[src/rtl/idma_init_read_gen.sv]
// iDMA INIT read task: generates zero/const/incrementing/LFSR beat data internally.
// Optional macro IDMA_INIT_READ_LFSR_EN enables the LFSR pattern; otherwise mode 3 returns zeros with SLVERR.
module idma_init_read_gen #(
  parameter  int unsigned StrbWidth   = 16,
  parameter  int unsigned LenWidth    = 16,
  parameter  int unsigned SeedWidth   = 32,
  localparam int unsigned OffsetWidth = $clog2(StrbWidth)
) (
  input  logic                     clk_i,
  input  logic                     rst_i,
  input  logic [1:0]               read_meta_mode_i,
  input  logic [SeedWidth-1:0]     read_meta_seed_i,
  input  logic [LenWidth-1:0]      read_meta_beats_i,
  input  logic                     read_meta_valid_i,
  output logic                     read_meta_ready_o,
  input  logic [OffsetWidth-1:0]   r_dp_offset_i,
  input  logic [OffsetWidth-1:0]   r_dp_tailer_i,
  input  logic [OffsetWidth-1:0]   r_dp_shift_i,
  input  logic                     r_dp_valid_i,
  output logic                     r_dp_ready_o,
  output logic [1:0]               r_dp_resp_o,
  output logic                     r_dp_first_o,
  output logic                     r_dp_last_o,
  output logic                     r_dp_valid_o,
  input  logic                     r_dp_ready_i,
  output logic [8*StrbWidth-1:0]   buffer_in_o,
  output logic [StrbWidth-1:0]     buffer_in_valid_o,
  input  logic [StrbWidth-1:0]     buffer_in_ready_i,
  output logic                     busy_o
);

  typedef enum logic [1:0] {
    MODE_ZERO  = 2'd0,
    MODE_CONST = 2'd1,
    MODE_INCR  = 2'd2,
    MODE_LFSR  = 2'd3
  } mode_e;

  typedef enum logic {
    IDLE = 1'b0,
    GEN  = 1'b1
  } state_e;

  state_e               state_q, state_d;
  mode_e                mode_q;
  logic [7:0]           const_q;
  logic [7:0]           base_q;
  logic [LenWidth-1:0]  beats_q;
  logic [LenWidth-1:0]  count_q;
  logic [SeedWidth-1:0] lfsr_word;

  logic [StrbWidth-1:0]   head_mask, tail_mask, lin_mask, mask;
  logic [2*StrbWidth-1:0] rot_mask;
  logic [8*StrbWidth-1:0] beat_data;
  logic                   in_ready, fire, last_beat, meta_ready, meta_load;

  // Byte-enable mask of the beat in buffer lane order.
  // NOTE: every always_comb output gets a default before any condition so no latch is inferred.
  always_comb begin
    head_mask = {StrbWidth{1'b1}} << r_dp_offset_i;
    tail_mask = {StrbWidth{1'b1}};
    if (r_dp_tailer_i != '0) begin
      tail_mask = {StrbWidth{1'b1}} >> (StrbWidth - 32'(r_dp_tailer_i));
    end
    lin_mask = head_mask & tail_mask;
    rot_mask = {lin_mask, lin_mask} >> r_dp_shift_i;
    mask     = rot_mask[StrbWidth-1:0];
  end

  // All-or-nothing push: every enabled lane must be ready at once.
  assign in_ready   = &(buffer_in_ready_i | ~mask);
  assign fire       = (state_q == GEN) & ~rst_i & r_dp_valid_i & r_dp_ready_i & in_ready;
  assign last_beat  = (count_q == beats_q);
  assign meta_ready = ~rst_i & ((state_q == IDLE) | (fire & last_beat));
  assign meta_load  = meta_ready & read_meta_valid_i;

  always_comb begin
    state_d = state_q;
    case (state_q)
      IDLE:    if (meta_load) state_d = GEN;
      GEN:     if (fire && last_beat && !meta_load) state_d = IDLE;
      default: state_d = IDLE;
    endcase
  end

  // NOTE: sequential state uses non-blocking assignments so all registers update from pre-edge values.
  always_ff @(posedge clk_i) begin
    if (rst_i) begin
      state_q <= IDLE;
    end else begin
      state_q <= state_d;
    end
  end

  always_ff @(posedge clk_i) begin
    if (rst_i) begin
      mode_q  <= MODE_ZERO;
      const_q <= '0;
      base_q  <= '0;
      beats_q <= '0;
      count_q <= '0;
    end else if (meta_load) begin
      mode_q  <= mode_e'(read_meta_mode_i);
      const_q <= read_meta_seed_i[7:0];
      base_q  <= read_meta_seed_i[7:0];
      beats_q <= read_meta_beats_i;
      count_q <= '0;
    end else if (fire) begin
      count_q <= count_q + LenWidth'(1);
      base_q  <= base_q + 8'(StrbWidth);
    end
  end

`ifdef IDMA_INIT_READ_LFSR_EN
  localparam logic [SeedWidth-1:0] LfsrPoly = SeedWidth'(32'h8020_0003);

  logic [SeedWidth-1:0] lfsr_q;

  // A zero seed would lock the LFSR, so it is replaced by 1.
  always_ff @(posedge clk_i) begin
    if (rst_i) begin
      lfsr_q <= '0;
    end else if (meta_load) begin
      lfsr_q <= (read_meta_seed_i == '0) ? SeedWidth'(1) : read_meta_seed_i;
    end else if (fire) begin
      lfsr_q <= lfsr_q[0] ? ((lfsr_q >> 1) ^ LfsrPoly) : (lfsr_q >> 1);
    end
  end

  assign lfsr_word   = lfsr_q;
  assign r_dp_resp_o = 2'b00;
`else
  logic [SeedWidth-9:0] unused_seed_hi;

  assign unused_seed_hi = read_meta_seed_i[SeedWidth-1:8];
  assign lfsr_word      = '0;
  assign r_dp_resp_o    = ((state_q == GEN) && (mode_q == MODE_LFSR)) ? 2'b10 : 2'b00;
`endif

  always_comb begin
    beat_data = '0;
    for (int i = 0; i < StrbWidth; i++) begin
      case (mode_q)
        MODE_CONST: beat_data[8*i +: 8] = const_q;
        MODE_INCR:  beat_data[8*i +: 8] = base_q + 8'(i);
        MODE_LFSR:  beat_data[8*i +: 8] = lfsr_word[8*(i%4) +: 8];
        default:    beat_data[8*i +: 8] = 8'h00;
      endcase
    end
  end

  assign read_meta_ready_o = meta_ready;
  assign r_dp_ready_o      = fire;
  assign r_dp_valid_o      = fire;
  assign r_dp_first_o      = (count_q == '0);
  assign r_dp_last_o       = last_beat;
  assign buffer_in_o       = beat_data;
  assign buffer_in_valid_o = fire ? mask : '0;
  assign busy_o            = ~rst_i & (state_q == GEN);

endmodule
[config.mk]
export PLATFORM = asap7
export DESIGN_NAME = idma_init_read_gen
export DESIGN_NICKNAME = d
export VERILOG_FILES = /design/src/rtl/idma_init_read_gen.sv
export SDC_FILE = /design/constraint.sdc
export NUM_CORES = 1
export LEC_CHECK = 0
export BUFFER_PORTS_ARGS = -buffer_cell BUFx4_ASAP7_75t_R
export CORE_AREA = 1 1 16.2 16.4
export CORNER = TC
export CTS_BUF_LIST = BUFx16f_ASAP7_75t_R
export CTS_CLUSTER_SIZE = 20
export DETAILED_ROUTE_END_ITERATION = 7
export DIE_AREA = 0 0 17.2 17.4
export PLACE_DENSITY = 0.75
export RECOVER_POWER = 25
export SETUP_SLACK_MARGIN = 20.0
export SLEW_MARGIN = 20
export SYNTH_ARGS = -nofsm -noshare
export SYNTH_HDL_FRONTEND = slang
export SYNTH_SLANG_ARGS = --single-unit
[constraint.sdc]
# times in ps, capacitances in fF
create_clock -name clk_i -period 530 [get_ports clk_i]
set_input_delay 53 -clock clk_i [delete_from_list [all_inputs] [get_ports clk_i]]
set_output_delay 53 -clock clk_i [all_outputs]
set_load 2 [all_outputs]
==> results of run 1 <==
## stage by stage
stage / utilization [%] / worst slack [ps]
floorplan: - / 25.9
global placement: 52.2 / 9.11
detailed placement: 52.2 / 6.54
CTS: 53.6 / 20.4
global route: 53.8 / 19.6
finish: 53.8 / 27.2
## logic make-up after synthesis
logic type	after synthesis	synth area share, %
XOR/XNOR	61	9.66
flip-flops	51	14.6
other	1	0.0431
buffers and inverters	193	12.7
AO/OA/AOI/OAI	337	39.3
AND/OR/NAND/NOR	246	23.6
## final cells by class
| cell class | instances | area [um^2] |
|---|---|---|
| Multi-Input combinational cell | 644 | 73.9 |
| Tie cell | 1 | 0.0437 |
| Sequential cell | 51 | 14.9 |
| Clock inverter | 3 | 0.437 |
| Inverter | 73 | 3.24 |
| Timing Repair Buffer | 256 | 26.0 |
| Fill cell | 1282 | 106 |
| Tap cell | 112 | 3.27 |
| Clock buffer | 5 | 1.60 |
## power by group through the flow
| stage | Combinational, W | Sequential (W) | Clock, W |
|---|---|---|---|
| global route | 0.000211 | 0.000128 | 0.000118 |
| detailed placement | 0.000198 | 0.000131 | 0 |
| global placement | 0.000197 | 0.000131 | 0 |
| floorplan | 0.000155 | 0.000128 | 0 |
| finish | 0.000203 | 0.000127 | 0.000113 |
| CTS | 0.000201 | 0.000128 | 0.000114 |
## path summary, 6_finish.rpt
path | to | slack [ps]
min reg2reg | const_q[0] | 66
max reg2reg | beats_q[15] | 115
max | buffer_in_valid_o[8] | 27
min | beats_q[8] | 37
## Yosys cell counts (8+ instances only)
cell type  instances  area share (%)
AND3x1            32             2.8
OR3x1             38             3.3
OA21x2            25             2.5
DFFHQNx1          51              15
AND4x1            16             1.6
OR4x1             11             1.1
OA211x2           44             5.1
AOI21x1           14             1.6
NOR2x1            29             2.5
AOI22x1            8             1.1
AO221x1            8             1.1
BUFx2            102             7.3
OAI21x1           23             2.6
OR2x2             25             2.2
NAND2x1           37             3.2
OAI22x1           13             1.9
AOI211x1          10             1.7
AO211x2           10             2.3
INVx1             72             3.1
AND2x2            27             2.3
AO21x1           111             9.6
AO32x1            44             5.1
XNOR2x2           57             9.0
NAND3x1            8             1.3
## sequential cells by signal, summed over array words and instances, names as in the netlist
name     count
const_q      8
state_q      1
beats_q     16
count_q     16
base_q       8
mode_q       2
## layer usage
metal  wire (um)  share of wire (%)  GRT usage (%)  vias up
M1             -                  -              -     3492
M4           267                 10           2.24       85
M6             0                  0              0        0
M5            84                3.2           2.16        0
M7             0                  0              0        -
M3          1290                 49           20.8      644
M2           989                 38           23.8     4836
## repair_timing
action | in CTS | in global routing
hold buffers | 0 | 0
setup buffers | 7 | 5
pin swaps | 6 | 16
resized for setup | 12 | 6
setup endpoints to repair | 10 | 17
==> impl_metrics.csv, run 1 <==
group,metric,value,unit
run_status,outcome,"finished clean",
worst_setup_path,cpLargestDelayFamily,"compound AO/OA/AOI/OAI gates",
hold_path,hold_path_depth,2,
drt,vias,9057,
timing,max_slew_margin,50.0,%
place,placed_area,120,um^2
cells_and_area,fin_nets,1115,
timing,hold_violations,0,
clocking,clockBufferDepth,2,
timing,max_freq,1.99,GHz
power,seq_power_share,28.8,%
worst_setup_path,r2r_cells,10,
timing,slew_viol_final,0,
worst_setup_path,critPathSlowestCell,"OR4x1",
logic_synthesis,synthArstFlopShare,0,%
worst_setup_path,crit_start,"r_dp_offset_i[2]",
clocking,cts_root_buf,"BUFx16f",
floorplan,dieArea,299,um^2
logic_synthesis,netlist_instances,889,
hold_path,hp-start,"read_meta_beats_i[8]",
cells_and_area,final_layout_size_suffix_gt1_share,46.7,%
floorplan,io_pins,235,
timing,finalCritPeriodShare,94.9,%
logic_synthesis,syn_area,102,um^2
clocking,cts_tree,"done",
worst_setup_path,cp_data_arrival_time,450,ps
worst_setup_path,max_stage_delay,45,ps
drt,avgRoutedWirePerCell,2.30,um
power,leakage,130,nW
logic_synthesis,synth_cell_types,53,
timing,worstMarginPinSlew,160,ps
power,p_int,0.000290,W
floorplan,dieWidth,17.2,um
worst_setup_path,reg2reg_from,"count_q[0]",
worst_setup_path,worstPathMaxFanout,16,
cells_and_area,final_cell_area,123,um^2
clocking,htreeDepth,2,
worst_setup_path,worstPathCellList,"BUFx4 -> OR4x1 -> OA211x2 -> OR2x2 -> OA22x2 -> OA222x2 -> OA221x2 -> OA211x2 -> NAND3x2 -> INVx4 -> BUFx6f -> AND2x2 -> BUFx4",
cells_and_area,final_cell_mix,"BUFx4, AO21x1, INVx1",
logic_synthesis,yosysWarnings,1,
logic_synthesis,synth_seq_cells,51,
logic_synthesis,ys_seq_area_share,14.6,%
grt,grt_max_degree,40,
drt,antenna_violating_nets_post_route,0,
floorplan,die_h,17.4,um
power,switchingPower,0.000152,W
timing,worst_hold_slack,36.9,ps
logic_synthesis,ys_dominant_reg_cell,"DFFHQNx1",
clocking,clock_latency,44,ps
timing,period_needed,503,ps
worst_setup_path,endpoint_kind,"output port",
place,portBuffers,209,
drt,dr.pass1.iters,4,
clocking,clkTransAtPathRegs,17,ps
power,pwr-share-clk,25.5,%
floorplan,start_util,44.3,%
timing,finalSetupViolCount,0,
power,pwr-share-comb,45.7,%
hold_path,hold_path_class,"input pin to flip-flop",
worst_setup_path,critPathKind,"input pin to output port",
grt,grt_overflow,0,
power,peakVddDrop,1.88,mV
floorplan,num_rows,56,
cells_and_area,syn_to_final_growth,21.5,%
place,place_inst,1125,
cells_and_area,layoutNonFillerInstCount,1145,
power,power_switching_share,34.4,%
floorplan,coreArea,229,um^2
cells_and_area,antenna_cells,0,
grt,grt_pass1_vias,7936,
timing,finClkSkew,5.03,ps
grt,grt_pass1_wl,4030,um
worst_setup_path,worstPathRequired,477,ps
logic_synthesis,postSynthAreaPerCell,0.114,um^2
drt,routed_via_density,7.91,
cells_and_area,mostFrequentLayoutCell,"BUFx4",
place,gp_congestion,0.582,
drt,wirelength,2630,um
worst_setup_path,cp.depth,13,
place,dp_hpwl,2110,um
worst_setup_path,worst_setup_path_start_kind,"input pin",
grt,gr-usage-all-layers,10.1,%
clocking,numCtsBuffers,5,
logic_synthesis,synthesis.nets,972,
drt,drt-initial-drc-count,255,
clocking,clock-sinks,51,
timing,tns,0,ps
job,cap_violations,0,
power,cellPowerDensity,3590,nW/um^2
worst_setup_path,cp_num_buf_inv,4,
timing,grt_setup_unrepaired,"no",
power,p_total,0.000443,W
drt,drc,0,
Note: power is estimated with default switching activity, not from simulation.
==> run 2, diff against run 1 <==
--- a/config.mk
+++ b/config.mk
@@ -6,13 +6,13 @@
 export NUM_CORES = 1
 export LEC_CHECK = 0
 export BUFFER_PORTS_ARGS = -buffer_cell BUFx4_ASAP7_75t_R
-export CORE_AREA = 1 1 16.2 16.4
+export CORE_AREA = 1 1 14.7 14.9
 export CORNER = TC
 export CTS_BUF_LIST = BUFx16f_ASAP7_75t_R
 export CTS_CLUSTER_SIZE = 20
 export DETAILED_ROUTE_END_ITERATION = 7
-export DIE_AREA = 0 0 17.2 17.4
-export PLACE_DENSITY = 0.75
+export DIE_AREA = 0 0 15.7 15.9
+export PLACE_DENSITY = 0.88
 export RECOVER_POWER = 25
 export SETUP_SLACK_MARGIN = 20.0
 export SLEW_MARGIN = 20
==> run 2 against run 1 <==
Clock skew up 0.13 ps. Sequential power hardly changed. Sequential share of layout area increased by 0.083 points. Fmax is 0.75% lower. Total power increased by 0.25%. Wire length decreased by 2.9%. Clock power about the same. Cell area decreased by 0.69%. Register-to-register slack worse by 8 ps. Largest power group unchanged. Highest routed layer unchanged.
==> impl_metrics.csv, run 2 (same netlist as run 1, synthesis figures left out) <==
group,metric,value,unit
grt,gr-usage-all-layers,11.7,%
timing,tns,0,ps
drt,drt-initial-drc-count,295,
worst_setup_path,endpoint_kind,"output port",
worst_setup_path,cp_data_arrival_time,454,ps
timing,max_freq,1.97,GHz
clocking,clockBufferDepth,2,
clocking,numCtsBuffers,5,
floorplan,start_util,54.0,%
drt,vias,9078,
job,cap_violations,0,
drt,route.m4.wl,339,um
cells_and_area,syn_to_final_growth,20.7,%
cells_and_area,final_layout_size_suffix_gt1_share,46.4,%
floorplan,num_rows,51,
power,leakage,130,nW
clocking,cts_root_buf,"BUFx16f",
timing,grt_setup_unrepaired,"yes",
worst_setup_path,critPathKind,"input pin to output port",
worst_setup_path,critPathSlowestCell,"OR5x1",
cells_and_area,mostFrequentLayoutCell,"BUFx4",
place,dp_hpwl,2030,um
drt,routed_via_density,8.03,
hold_path,hold_path_class,"input pin to flip-flop",
grt,grt_max_degree,38,
worst_setup_path,cp_num_buf_inv,3,
cells_and_area,antenna_cells,0,
floorplan,coreArea,188,um^2
worst_setup_path,worstPathCellList,"BUFx4 -> OR5x1 -> OA211x2 -> OR2x2 -> OA22x2 -> OA222x2 -> OA221x2 -> OA211x2 -> NAND3x2 -> INVx4 -> OA211x2 -> BUFx4f",
timing,finalSetupViolCount,0,
worst_setup_path,crit_top_cell,"OA211x2",
worst_setup_path,worst_setup_path_start_kind,"input pin",
drt,avgRoutedWirePerCell,2.26,um
grt,grt_pass1_wl,3870,um
grt,grt_overflow,0,
worst_setup_path,worstPathRequired,477,ps
clocking,cts_tree,"done",
drt,m2Wirelength,878,um
drt,dr.pass1.iters,4,
timing,slew_viol_final,0,
place,gp_congestion,0.620,
clocking,htreeDepth,2,
cells_and_area,nFillCells,1006,
cells_and_area,top_regs,"beats_q x16, count_q x16",
floorplan,dieArea,250,um^2
drt,highest_layer,"M5",
power,cellPowerDensity,3620,nW/um^2
clocking,clock-sinks,51,
grt,grt_pass1_vias,7897,
worst_setup_path,worstPathMaxFanout,6,
drt,drc,0,
floorplan,die_h,15.9,um
timing,max_slew_margin,51.7,%
cells_and_area,final_cell_mix,"BUFx4, AO21x1, INVx1",
timing,hold_violations,0,
floorplan,dieWidth,15.7,um
place,portBuffers,209,
clocking,clock_latency,43,ps
power,peakVddDrop,2.38,mV
clocking,clkTransAtPathRegs,15,ps
floorplan,io_pins,235,
timing,finalCritPeriodShare,95.6,%
timing,finClkSkew,5.16,ps
timing,worstMarginPinSlew,155,ps
run_status,outcome,"finished clean",
worst_setup_path,cpLargestDelayFamily,"compound AO/OA/AOI/OAI gates",
worst_setup_path,max_stage_delay,52,ps
drt,wirelength,2560,um
drt,antenna_violating_nets_post_route,0,
drt,routed-wl-m3,1210,um
cells_and_area,fin_nets,1110,
timing,period_needed,507,ps
timing,worst_hold_slack,37.8,ps
run 2: changes by cell type in the layout (fill, tap and decap cells not counted):
cell / change
INVx3: -1
CKINVDCx5p33: -1
AND3x4: -1
BUFx6f: +1
BUFx4: -4
BUFx4f: +3
AND3x2: +1
INVx2: +2
NOR3x1: +1
INVx1: -1
BUFx3: -7
INVx6: +2
run 2: final cells by class:
cell class / count / area [um^2] / area share (%)
tap: 102 / 2.97 / 2.43
timing repair buffer: 249 / 25.5 / 20.8
inverter: 73 / 3.24 / 2.64
tie: 1 / 0.0437 / 0.0357
clock inverter: 3 / 0.292 / 0.238
multi-input combinational: 645 / 74.0 / 60.4
sequential: 51 / 14.9 / 12.1
timing repair inverter: 1 / 0.0583 / 0.0476
clock buffer: 5 / 1.60 / 1.31
run 2: report_power, final:
group	switching (W)	total (W)	leakage [nW]	internal, W
Combinational	0.000101	0.000200	116	0.0000995
Sequential	0.00000638	0.000128	11.4	0.000122
Clock	0.0000470	0.000116	2.92	0.0000688
run 2: per-layer routing:
layer	GRT usage, %	up-vias
M7	0	-
M1	-	3483
M3	23.7	706
M6	0	0
M5	3.32	0
M2	26.7	4773
M4	3.06	116
run 2: path summary, 6_finish.rpt:
kind	start	end	slack (ps)	cells past startpoint
worst min-delay path	read_meta_beats_i[10]	beats_q[10]	38	2
worst min register to register	const_q[0]	const_q[0]	65	2
worst max register to register	state_q	count_q[13]	107	11
worst max-delay path	r_dp_tailer_i[3]	buffer_in_valid_o[6]	23	12
run 2: stage by stage:
stage | utilization [%] | cell area (um^2) | power [W] | instances | worst slack [ps]
global placement | 63.4 | 119 | 0.000326 | 1112 | 8.19
global route | 65.2 | 123 | 0.000455 | 1130 | 18.9
finish | 65.2 | 123 | 0.000444 | 1130 | 23.4
CTS | 65.0 | 122 | 0.000444 | 1127 | 19.0
detailed placement | 63.4 | 119 | 0.000328 | 1112 | 7.20
floorplan | - | 102 | 0.000283 | 889 | 25.9
run 2: timing repair:
item | in CTS | in global routing
hold endpoints to repair | 0 | 0
gates cloned | 1 | 1
pin swaps | 13 | 10
hold buffers | 0 | 0
setup buffers | 6 | 2
resized for setup | 16 | 3
setup endpoints to repair | 10 | 16
==> run 3, diff against run 2 <==
--- a/config.mk
+++ b/config.mk
@@ -13,7 +13,6 @@
 export DETAILED_ROUTE_END_ITERATION = 7
 export DIE_AREA = 0 0 15.7 15.9
 export PLACE_DENSITY = 0.88
-export RECOVER_POWER = 25
 export SETUP_SLACK_MARGIN = 20.0
 export SLEW_MARGIN = 20
 export SYNTH_ARGS = -nofsm -noshare
==> run 3 against run 2 <==
Setup slack better by 0.23 ps. Via count is 0.54% lower. Critical path depth stayed put. Clock power hardly changed. Hold slack worse by 0.46 ps. Critical endpoint unchanged. Critical path type unchanged. Highest routed layer is now M6. Register-to-register slack hardly changed.
==> impl_metrics.csv, run 3 (same netlist as run 1, synthesis figures left out) <==
group,metric,value,unit
drt,drc,0,
power,cellPowerDensity,3620,nW/um^2
timing,finalSetupViolCount,0,
floorplan,start_util,54.0,%
cells_and_area,final_cell_area,123,um^2
place,pre_cts_ws,7.20,ps
timing,slew_viol_final,0,
clocking,clock_latency,44,ps
drt,avgRoutedWirePerCell,2.25,um
floorplan,die_h,15.9,um
run_status,outcome,"finished clean",
worst_setup_path,worst_setup_path_start_kind,"input pin",
timing,max_freq,1.97,GHz
place,portBuffers,209,
grt,gr-usage-all-layers,11.7,%
cells_and_area,nFillCells,1004,
floorplan,dieArea,250,um^2
drt,dr.pass1.iters,4,
floorplan,dieWidth,15.7,um
grt,grt_pass1_wl,3870,um
floorplan,io_pins,235,
cells_and_area,top_regs,"beats_q x16, count_q x16",
drt,routed_via_density,7.99,
cells_and_area,mostFrequentLayoutCell,"BUFx4",
floorplan,coreArea,188,um^2
timing,worstMarginPinSlew,151,ps
cells_and_area,multiInputGateArea,74.0,um^2
worst_setup_path,endpoint_kind,"output port",
timing,finClkSkew,5.67,ps
drt,vias,9029,
clocking,clockBufferDepth,2,
timing,hold_violations,0,
clocking,cts_root_buf,"BUFx16f",
place,dp_hpwl,2030,um
grt,grt_overflow,0,
cells_and_area,fin_nets,1110,
power,p_total,0.000444,W
drt,wirelength,2550,um
clocking,cts_tree,"done",
power,peakVddDrop,2.38,mV
power,leakage,130,nW
worst_setup_path,worstPathMaxFanout,6,
grt,grt_max_degree,38,
place,placed_area,119,um^2
floorplan,num_rows,51,
timing,finalCritPeriodShare,95.5,%
cells_and_area,final_cell_mix,"BUFx4, AO21x1, INVx1",
timing,period_needed,506,ps
timing,worst_hold_slack,37.3,ps
worst_setup_path,worstPathRequired,477,ps
drt,drt-initial-drc-count,295,
timing,tns,0,ps
clocking,hold_buffers,0,
timing,worst_slack,23.6,ps
clocking,htreeDepth,2,
timing,grt_setup_unrepaired,"yes",
hold_path,hold_path_class,"input pin to flip-flop",
cells_and_area,antenna_cells,0,
job,cap_violations,0,
grt,grt_pass1_vias,7897,
worst_setup_path,critPathKind,"input pin to output port",
clocking,clock-sinks,51,
timing,max_slew_margin,52.7,%
cells_and_area,final_layout_size_suffix_gt1_share,46.4,%
cells_and_area,regArea,14.9,um^2
worst_setup_path,cp_data_arrival_time,453,ps
drt,antenna_violating_nets_post_route,0,
place,gp_congestion,0.620,
cells_and_area,syn_to_final_growth,20.8,%
clocking,numCtsBuffers,5,
clocking,clkTransAtPathRegs,16,ps
[run 3: cell types whose count changed in the layout (fill, tap and decap cells not counted)]
cell	before	now
BUFx2	5	0
BUFx3	28	33
[run 3: worst paths after layout]
kind                    startpoint                   end  slack [ps]  cells past startpoint
max               r_dp_tailer_i[3]  buffer_in_valid_o[6]          24                     12
min reg2reg             const_q[0]            const_q[0]          65                      2
min          read_meta_beats_i[10]           beats_q[10]          37                      2
max reg2reg                state_q           count_q[13]         108                     11
[run 3: area by class of cell]
type                       instances  area share (%)
multi-input combinational        645            60.3
inverter                          73            2.64
tie                                1          0.0357
timing repair inverter             1          0.0476
clock inverter                     3           0.238
clock buffer                       5            1.31
tap                              102            2.43
timing repair buffer             249            20.8
sequential                        51            12.1
[run 3: worst max-delay path, cell delays in order]
cell and delay (ps):
BUFx4 24, OR5x1 52, OA211x2 41, OR2x2 24, OA22x2 29, OA222x2 35, OA221x2 39, OA211x2 44
NAND3x2 31, INVx4 16, OA211x2 41, BUFx4f 21
[run 3: timing repair]
action,4_1_cts,5_1_grt
resized for setup,16,3
pin swaps,13,10
setup endpoints to repair,10,16
cloned,1,1
setup buffers,6,2
[run 3: metal layers]
layer | vias up | routed length, um | GRT usage [%]
M1 | 3482 | - | -
M2 | 4731 | 877 | 26.7
M3 | 702 | 1210 | 23.7
M4 | 112 | 337 | 3.06
M5 | 2 | 121 | 3.32
M6 | 0 | 1 | 0
M7 | - | 0 | 0
[run 3: power by group]
group	internal (W)	switching, W
clock	0.0000687	0.0000471
sequential	0.000122	0.00000638
combinational	0.0000998	0.000101
total	0.000290	0.000154
[run 3: through the flow]
| stage | utilization [%] | cells |
|---|---|---|
| 2_1_floorplan | - | 889 |
| 3_3_place_gp | 63.4 | 1112 |
| 3_5_place_dp | 63.4 | 1112 |
| 4_1_cts | 65.0 | 1127 |
| 5_1_grt | 65.2 | 1130 |
| 6_report | 65.2 | 1130 |
